File: config.mk
export PLATFORM = ihp-sg13g2
export DESIGN_NAME = uart_tx_arbiter
export DESIGN_NICKNAME = d
export VERILOG_FILES = /design/src/rtl/uart_pkg.sv /design/src/rtl/rr_priority_pick.sv /design/src/rtl/uart_tx_arbiter.sv
export SDC_FILE = /design/constraint.sdc
export NUM_CORES = 1
export LEC_CHECK = 0
export BUFFER_PORTS_ARGS = -buffer_cell sg13g2_buf_2
export CORE_MARGIN = 20
export CORE_UTILIZATION = 58
export DETAILED_ROUTE_END_ITERATION = 12
export GPL_ROUTABILITY_DRIVEN = 0
export PLACE_DENSITY = 0.89
export SYNTH_ARGS = -nofsm -noshare
export SYNTH_HDL_FRONTEND = slang
export SYNTH_HIERARCHICAL = 1
export SYNTH_SLANG_ARGS = --single-unit
File: constraint.sdc
create_clock -name clk -period 2.91 [get_ports clk]
set_input_delay 0.873 -clock clk [delete_from_list [all_inputs] [get_ports clk]]
set_output_delay 0.873 -clock clk [all_outputs]
set_load 0.1 [all_outputs]
File: src/rtl/uart_pkg.sv
// -----------------------------------------------------------------------------
// uart_pkg
// Shared definitions for the UART transmit path: default bit timing and the
// state encoding used by the transmit arbiter. The Transmitter and any future
// receiver import the same defaults so their dividers cannot drift apart.
// -----------------------------------------------------------------------------
package uart_pkg;

    // Default bit timing; the divider must match the Transmitter's divider.
    localparam int CLKS_PER_BIT_DEFAULT = 5208;
    localparam int FRAME_BITS_DEFAULT   = 10;   // start + 8 data + stop

    // Arbiter state encoding, kept as plain constants for legacy tools.
    typedef logic [1:0] uart_state_t;

    localparam uart_state_t ST_IDLE  = 2'd0;
    localparam uart_state_t ST_START = 2'd1;
    localparam uart_state_t ST_SEND  = 2'd2;
    localparam uart_state_t ST_GAP   = 2'd3;

endpackage

File: src/rtl/rr_priority_pick.sv
// -----------------------------------------------------------------------------
// rr_priority_pick
// Combinational round-robin selector. Returns the first asserted request found
// when searching rr_ptr, rr_ptr+1, ... wrapping modulo NUM_REQ.
// Ports:
//   req     in   NUM_REQ          request vector
//   rr_ptr  in   $clog2(NUM_REQ)  index with highest priority this round
//   valid   out  1                at least one request is asserted
//   idx     out  $clog2(NUM_REQ)  selected requester (0 when valid is low)
// -----------------------------------------------------------------------------
module rr_priority_pick #(
    parameter int NUM_REQ = 4
) (
    input  logic [NUM_REQ-1:0]         req,
    input  logic [$clog2(NUM_REQ)-1:0] rr_ptr,
    output logic                       valid,
    output logic [$clog2(NUM_REQ)-1:0] idx
);

    localparam int IDX_W = $clog2(NUM_REQ);

    int pos;

    // Walk the search order backwards so the nearest request to rr_ptr is
    // the last one written and therefore wins.
    always_comb begin
        valid = 1'b0;
        idx   = '0;
        pos   = 0;
        for (int k = NUM_REQ - 1; k >= 0; k--) begin
            pos = (int'(rr_ptr) + k) % NUM_REQ;
            if (req[pos[IDX_W-1:0]]) begin
                valid = 1'b1;
                idx   = pos[IDX_W-1:0];
            end
        end
    end

endmodule

File: src/rtl/uart_tx_arbiter.sv
// -----------------------------------------------------------------------------
// uart_tx_arbiter
// Round-robin arbiter sharing one UART Transmitter among NUM_REQ byte sources.
// A granted byte is latched and handed to the Transmitter with a one-cycle
// strobe; the grant is then held for one full frame plus GAP_BITS idle bit
// times, counted locally so no busy feedback from the Transmitter is needed.
// Ports:
//   clk       in   1                system clock
//   rst_n     in   1                asynchronous active-low reset
//   req       in   NUM_REQ          per-source level request, held until ack
//   req_data  in   NUM_REQ*DATA_W   byte of source i at [i*DATA_W +: DATA_W]
//   ack       out  NUM_REQ          one-cycle pulse: byte of source i accepted
//   tx_start  out  1                one-cycle strobe to Transmitter.Transmit
//   tx_data   out  DATA_W           byte to Transmitter.data, held for the frame
//   busy      out  1                high whenever the FSM is not idle
//   grant_id  out  $clog2(NUM_REQ)  current or most recent granted source
// -----------------------------------------------------------------------------
module uart_tx_arbiter
    import uart_pkg::*;
#(
    parameter int NUM_REQ      = 4,
    parameter int DATA_W       = 8,
    parameter int CLKS_PER_BIT = CLKS_PER_BIT_DEFAULT,
    parameter int FRAME_BITS   = FRAME_BITS_DEFAULT,
    parameter int GAP_BITS     = 1
) (
    input  logic                        clk,
    input  logic                        rst_n,
    input  logic [NUM_REQ-1:0]          req,
    input  logic [NUM_REQ*DATA_W-1:0]   req_data,
    output logic [NUM_REQ-1:0]          ack,
    output logic                        tx_start,
    output logic [DATA_W-1:0]           tx_data,
    output logic                        busy,
    output logic [$clog2(NUM_REQ)-1:0]  grant_id
);

    localparam int IDX_W      = $clog2(NUM_REQ);
    localparam int FRAME_CLKS = CLKS_PER_BIT * FRAME_BITS;
    localparam int GAP_CLKS   = CLKS_PER_BIT * GAP_BITS;
    localparam int CNT_W      = (FRAME_CLKS > 1) ? $clog2(FRAME_CLKS) : 1;

    localparam logic [CNT_W-1:0]   FRAME_LOAD = CNT_W'(FRAME_CLKS - 1);
    localparam logic [CNT_W-1:0]   GAP_LOAD   = CNT_W'((GAP_CLKS > 0) ? GAP_CLKS - 1 : 0);
    localparam logic [CNT_W-1:0]   CNT_ONE    = CNT_W'(1);
    localparam logic [NUM_REQ-1:0] REQ_ONE    = NUM_REQ'(1);
    localparam logic [IDX_W-1:0]   IDX_ONE    = IDX_W'(1);
    localparam logic [IDX_W-1:0]   IDX_LAST   = IDX_W'(NUM_REQ - 1);

    // The shared counter is sized for the frame; a longer gap cannot be held.
    if (GAP_CLKS > FRAME_CLKS) begin : g_gap_too_wide
        $error("uart_tx_arbiter: GAP_BITS*CLKS_PER_BIT exceeds the frame counter range");
    end
    if (NUM_REQ < 2) begin : g_too_few_req
        $error("uart_tx_arbiter: NUM_REQ must be at least 2");
    end

    uart_state_t        state;
    logic [CNT_W-1:0]   cnt;
    logic [IDX_W-1:0]   rr_ptr;
    logic               pick_vld;
    logic [IDX_W-1:0]   pick_idx;

    rr_priority_pick #(
        .NUM_REQ (NUM_REQ)
    ) u_pick (
        .req    (req),
        .rr_ptr (rr_ptr),
        .valid  (pick_vld),
        .idx    (pick_idx)
    );

    // The frame counter is loaded on the grant edge and already counts during
    // START, so START plus SEND span exactly one frame measured from tx_start.
    always_ff @(posedge clk or negedge rst_n) begin
        if (!rst_n) begin
            state    <= ST_IDLE;
            cnt      <= '0;
            rr_ptr   <= '0;
            ack      <= '0;
            tx_start <= 1'b0;
            tx_data  <= '0;
            busy     <= 1'b0;
            grant_id <= '0;
        end else begin
            ack      <= '0;
            tx_start <= 1'b0;
            case (state)
                ST_IDLE: begin
                    if (pick_vld) begin
                        tx_data  <= req_data[pick_idx*DATA_W +: DATA_W];
                        grant_id <= pick_idx;
                        ack      <= REQ_ONE << pick_idx;
                        tx_start <= 1'b1;
                        cnt      <= FRAME_LOAD;
                        busy     <= 1'b1;
                        state    <= ST_START;
                    end
                end
                ST_START: begin
                    cnt    <= cnt - CNT_ONE;
                    rr_ptr <= (grant_id == IDX_LAST) ? '0 : grant_id + IDX_ONE;
                    state  <= ST_SEND;
                end
                ST_SEND: begin
                    if (cnt == '0) begin
                        if (GAP_BITS == 0) begin
                            busy  <= 1'b0;
                            state <= ST_IDLE;
                        end else begin
                            cnt   <= GAP_LOAD;
                            state <= ST_GAP;
                        end
                    end else begin
                        cnt <= cnt - CNT_ONE;
                    end
                end
                ST_GAP: begin
                    if (cnt == '0) begin
                        busy  <= 1'b0;
                        state <= ST_IDLE;
                    end else begin
                        cnt <= cnt - CNT_ONE;
                    end
                end
                default: begin
                    busy  <= 1'b0;
                    state <= ST_IDLE;
                end
            endcase
        end
    end

endmodule

==> impl_metrics.toml, run 1 <==
[synthesis]
synthSimpleGateAreaFrac_pct = 21.4
yosys-mux-area-fraction_pct = 13.7
synth_fp_nets = 246
avgSynthCellArea_um2 = 17.8
synth_comb_area_leader = "simple AND/OR/NAND/NOR gates"
synthCells = 208
yosysWarnings = 4
synth_top_cells_by_count = "36 x dfrbpq_1, 22 x o21ai_1, 16 x nor2_1, 12 x nor3_1"
ys_types = 35
synth_compound_area_share_pct = 11.2
synthXorXnorAreaFrac_pct = 1.18
synth_top_cell_by_area = "dfrbpq_1"
synth_area_leaders = "dfrbpq_1 48%, mux4_1 8.2%, o21ai_1 5.4%, mux2_1 4.9%, nor2_1 3.1%"
synthFlopType = "dfrbpq_1"
ys_seq_area_share_pct = 47.6
synth-seq-cells = 36
netlist_area_um2 = 3710
synth_top_area_share_pct = 47.6
yosysMostFrequentCell = "dfrbpq_1"

[routing]
drc = 0
totalWireLength_um = 7560
viasPerCell = 6.51
dr.pass1.iters = 4
dr_total_vias = 1804
ant_nets = 0
drt_iter0_drc = 199
wl_per_cell_um = 27.3

[sta]
grt_setup_unrepaired = "no"
fin_tns_setup_ps = 0
period_minus_slack_ps = 2000
drv_fanout = 0
clock_skew_ps = 3.71
clock.fmax_mhz = 499
tightestPinTransition_ps = 436
finalCritPeriodShare_pct = 68.8
whs_ps = 300
drv_slew = 0
fin_ws_ps = 907
relSlewSlack_pct = 82.6
hold_viol = 0
setup_viol = 0

[clocking]
ctsHtreeMaxLevel = 3
clk_pin_slew_ps = 40
root_buffer = "buf_4"
cts_tree = "built"
cts_resized = 0
cts-hold-fix-buffers = 0
cts-buffers-inserted = 9
clock_path_buffers = 2
insertion_delay_ps = 220
cts.sinks = 36
cts_setup_buffers = 0

[critical_path]
cp_max_fo = 8
critical_path_class = "primary input to flip-flop"
start_kind = "primary input"
arrival_ps = 2100
crit_cells = 7
worstRegToRegCells = 6
worstSetupEndpointType = "flip-flop"
endpoint = "tx_data[6]"
r2r_slack_ps = 1300
rr_startpoint = "rr_ptr[1]"
slowest_delay_ps = 360
worstReg2RegEnd = "tx_data[6]"
cpMaxStageDelayCell = "buf_1"
cp_cell_sequence = "buf_2, nand3b_1, o21ai_1, a221oi_1, buf_1, mux4_1, mux2_1"
cp.buffers_inverters = 2
cpLargestDelayFamily = "buffers and inverters"
crit_required_ps = 3010
crit_path_start = "req[3]"

[placement]
io_buffers = 53
dpl-instance-area_um2 = 4170
post-place-ws_ps = 677
dp_hpwl_um = 5890

[floorplanning]
n_tap_cell = 0
num_rows = 20
io_pins = 54
die_h_um = 120
dieArea_um2 = 14400
die_width_um = 120
start_util_pct = 61.5
core_um2 = 6020

[grt]
grt_pass1_vias = 1776
overflow = 0
grt_usage_pct = 7.38
grt_max_degree = 9
antenna_found_initial = 0
grt_pass1_wl_um = 11500

[power]
power_mw = 0.923
max-vdd-ir-drop_v = 0.00168
p_leak_nw = 133
p_per_area_nw_per_um2 = 213

[layout]
design_area_um2 = 4330
fillers = 270
drive_gt1_share_pct = 24.5
n_antenna_cell = 0
num-nets-final = 313
area_growth_pct = 16.8

[hold_path]
hp-class = "flip-flop to flip-flop"

[status]
outcome = "completed"

[flow_run]
drv_cap = 0
cells in the final DEF (no fill, tap or decap), drive strengths merged, types with 7 or more instances in the layout:
master,n
a21oi,9
buf,78
dfrbpq,36
inv,15
mux2,11
mux4,8
nand2,11
nand3,11
nand4,7
nor2,17
nor3,13
o21ai,22
power breakdown:
| group | total (mW) | switching (mW) | internal, mW |
|---|---|---|---|
| Sequential | 0.641 | 0.000204 | 0.641 |
| Combinational | 0.0493 | 0.0201 | 0.0292 |
| Clock | 0.232 | 0.115 | 0.117 |
| Total | 0.923 | 0.135 | 0.788 |
flip-flops by register name, summed over array words and instances (netlist names):
register  cells
cnt          16
tx_data       8
ack           4
grant_id      2
rr_ptr        2
state         2
busy          1
tx_start      1
cell families after synthesis:
kind of cell           Yosys count
multiplexers                    19
XOR/XNOR                         3
buffers and inverters           24
flip-flops                      36
AND/OR/NAND/NOR                 84
AO/OA/AOI/OAI                   42
worst min path at each step:
stage / startpoint / endpoint / slack [ps] / cells past startpoint
after floorplan: cnt[10] / cnt[10] / 270 / 2
after global routing: cnt[10] / cnt[10] / 310 / 2
after detailed placement: cnt[10] / cnt[10] / 300 / 2
after CTS: cnt[10] / cnt[10] / 300 / 2
after global placement: cnt[10] / cnt[10] / 280 / 2
final: cnt[10] / cnt[10] / 300 / 2
worst reg2reg max path: cells and delay by family (launching register included):
family / cells / stage delay, ps
AOI/OAI and AO/OA: 2 / 290
muxes: 2 / 440
and+or+nand+nor: 1 / 160
DFF: 1 / 260
buffers and inverters: 1 / 360
through the flow:
step / std cells / util (%)
6_report: 277 / 71.8
5_1_grt: 277 / 71.8
4_1_cts: 277 / 71.8
3_5_place_dp: 264 / 69.3
3_3_place_gp: 264 / 69.3
2_1_floorplan: 208 / -
cell type report:
class                      instances  area (um2)  area share, %
inverter                          11        59.9           1.38
sequential                        36        1760           40.8
clock inverter                     4        21.8          0.503
timing repair buffer              69         597           13.8
clock buffer                       9         131           3.02
multi-input combinational        148        1750           40.5
layer usage:
layer / part of all wire [%] / GRT usage, % / up-vias / routed length, um
Metal5: 0 / 0 / - / 0
Metal4: 2.7 / 0 / 0 / 202
Metal3: 36 / 9.76 / 51 / 2740
Metal2: 61 / 21.3 / 820 / 4620
Metal1: - / - / 933 / -
Power figures use the tool's default switching activity.
==> run 2, diff against run 1 <==
- ABC_AREA: not set -> 1
- CORE_UTILIZATION: 58 -> 54
- PLACE_DENSITY: 0.89 -> 0.84
- clock period: 2.91 -> 2 ns (I/O delays scaled with it)
==> run 2 against run 1 <==
Clock skew is essentially flat. Via count grew 3.0%. Non-clock buffer count grew 3. Total power grew 89%. Setup slack lost 810 ps. Routed wire length shrank 6.5%. Design area grew 2.2%. Worst hold slack gained 7.2 ps. Critical path depth grew 6. Critical path type is now flip-flop to flip-flop.
==> impl_metrics.toml, run 2 <==
[layout]
num-nets-final = 366
multi_input_area_um2 = 1750
n_antenna_cell = 0
regArea_um2 = 1760
fillers = 336
final_common_cell = "nand2_1"
utilization_pct = 67.5
final_cell_mix = "64 x nand2_1, 53 x buf_2, 36 x dfrbpq_1"
largest_reg_flops = 16
reg_top3 = "cnt: 16 flops, tx_data: 8 flops, ack: 4 flops"
drive_gt1_share_pct = 26.7
area_growth_pct = 18.6
largest-register = "cnt"

[critical_path]
crit_required_ps = 2100
slowest_delay_ps = 230
r2r_slack_ps = 90
cp_max_fo = 8
start_kind = "flip-flop"
worstSetupEndpointType = "flip-flop"
cpMaxStageDelayCell = "dfrbpq_1"
cp_cell_sequence = "nor2_2, nand3_1, nor3_2, nand3_1, nor3_2, nand3_1, nor3_2, nand3_1, nor2_2, nor2_2, buf_1, o21ai_1, nand2_1"
arrival_ps = 2010
path_common_cell = "nand3_1"
critical_path_class = "flip-flop to flip-flop"

[grt]
antenna_found_initial = 0
grt_usage_pct = 6.71
grt_pass1_vias = 1914
grt_max_degree = 9
overflow = 0
grt_pass1_wl_um = 11300

[status]
outcome = "completed"

[power]
p_leak_nw = 158
max-vdd-ir-drop_v = 0.00277
p_per_area_nw_per_um2 = 394
power_mw = 1.74

[synthesis]
ys_types = 24
netlist_area_um2 = 3730
synth_top_cell_by_area = "dfrbpq_1"
ys_seq_area_share_pct = 47.3
synth_comb_area_leader = "simple AND/OR/NAND/NOR gates"
yosysWarnings = 4
synthXorXnorAreaFrac_pct = 4.67
synth_compound_area_share_pct = 6.81
avgSynthCellArea_um2 = 15.0
yosys-mux-area-fraction_pct = 3.89
synthCells = 248
synth-seq-cells = 36
synth_top_cells_by_count = "64 x nand2_1, 36 x dfrbpq_1, 26 x nor2_1, 21 x inv_1"
yosysMostFrequentCell = "nand2_1"
synthSimpleGateAreaFrac_pct = 31.6
synth_fp_nets = 286
synth_top_area_share_pct = 47.3
synth_area_leaders = "dfrbpq_1 47%, nand2_1 12%, nor2_1 5.1%, xnor2_1 4.3%, mux2_1 3.9%"
synthFlopType = "dfrbpq_1"

[clocking]
root_buffer = "buf_4"
clock_path_buffers = 2
cts_tree = "built"
insertion_delay_ps = 220
clk_pin_slew_ps = 40
cts-hold-fix-buffers = 0
cts-buffers-inserted = 9
cts.sinks = 36
ctsHtreeMaxLevel = 3

[floorplanning]
num_rows = 21
start_util_pct = 56.9
die_width_um = 123
core_um2 = 6550
dieArea_um2 = 15200
n_tap_cell = 0
die_h_um = 123
io_pins = 54

[routing]
drc = 0
drt_iter0_drc = 79
totalWireLength_um = 7060
wl_per_cell_um = 21.4
ant_nets = 0
dr_total_vias = 1859
viasPerCell = 5.63
dr.pass1.iters = 4

[sta]
finalCritPeriodShare_pct = 95.3
relSlewSlack_pct = 88.2
setup_viol = 0
drv_slew = 0
fin_tns_setup_ps = 0
drv_fanout = 0
clock.fmax_mhz = 525
hold_viol = 0
period_minus_slack_ps = 1910
clock_skew_ps = 4.11
tightestPinTransition_ps = 296

[placement]
dp_hpwl_um = 5760
io_buffers = 53

[hold_path]
hp-class = "flip-flop to flip-flop"

[flow_run]
drv_cap = 0
run 2: cell families after synthesis:
family	count (synthesis)
simple gates	139
flops	36
compound gates	27
buf+inv	26
xor+xnor	12
mux	8
run 2: worst max-delay path: cells and delay by family (launching register included):
| kind | cells | cell delay, ps |
|---|---|---|
| simple gates | 11 | 1330 |
| flops | 1 | 230 |
| buf+inv | 1 | 160 |
| compound gates | 1 | 70 |
run 2: through the flow:
stage	cells	worst slack [ps]	hold slack (ps)	area [um2]
2_1_floorplan	248	242	271	3730
3_3_place_gp	313	188	281	4240
3_5_place_dp	313	52.1	300	4240
4_1_cts	326	38.4	311	4390
5_1_grt	330	-54.7	326	4420
6_report	330	94.5	308	4420
run 2: power breakdown:
group          switching (mW)  total [mW]  internal, mW
Sequential             0.0455        1.09          1.05
Combinational           0.197       0.320         0.123
Clock                   0.157       0.328         0.170
run 2: layout make-up:
cell class | count | share of cell area (%)
flip-flops and latches | 36 | 39.9
multi-input cells | 186 | 39.6
repair buffers | 72 | 14.0
inverters | 23 | 3.08
clock buffers | 9 | 2.95
clock inverters | 4 | 0.492
run 2: worst paths after layout:
kind,start,end,depth (start not counted)
setup / recovery,cnt[0],cnt[0],13
hold reg to reg,cnt[3],cnt[3],2
hold / removal,cnt[3],cnt[3],2
min in group asynchronous,rst_n,tx_data[1],1
setup reg to reg,cnt[0],cnt[0],13
max in group asynchronous,rst_n,ack[3],3
run 2: routing by layer:
metal   vias up  track usage [%]  wire (um)
Metal2      830             15.2       3310
Metal4        0                0        183
Metal5        -                0          0
Metal1      987                -          -
Metal3       42             12.0       3570
run 2: timing repair:
item / CTS / global route
resized for setup: 0 / 0
endpoints found under the setup margin: 0 / 11
setup buffers: 0 / 4
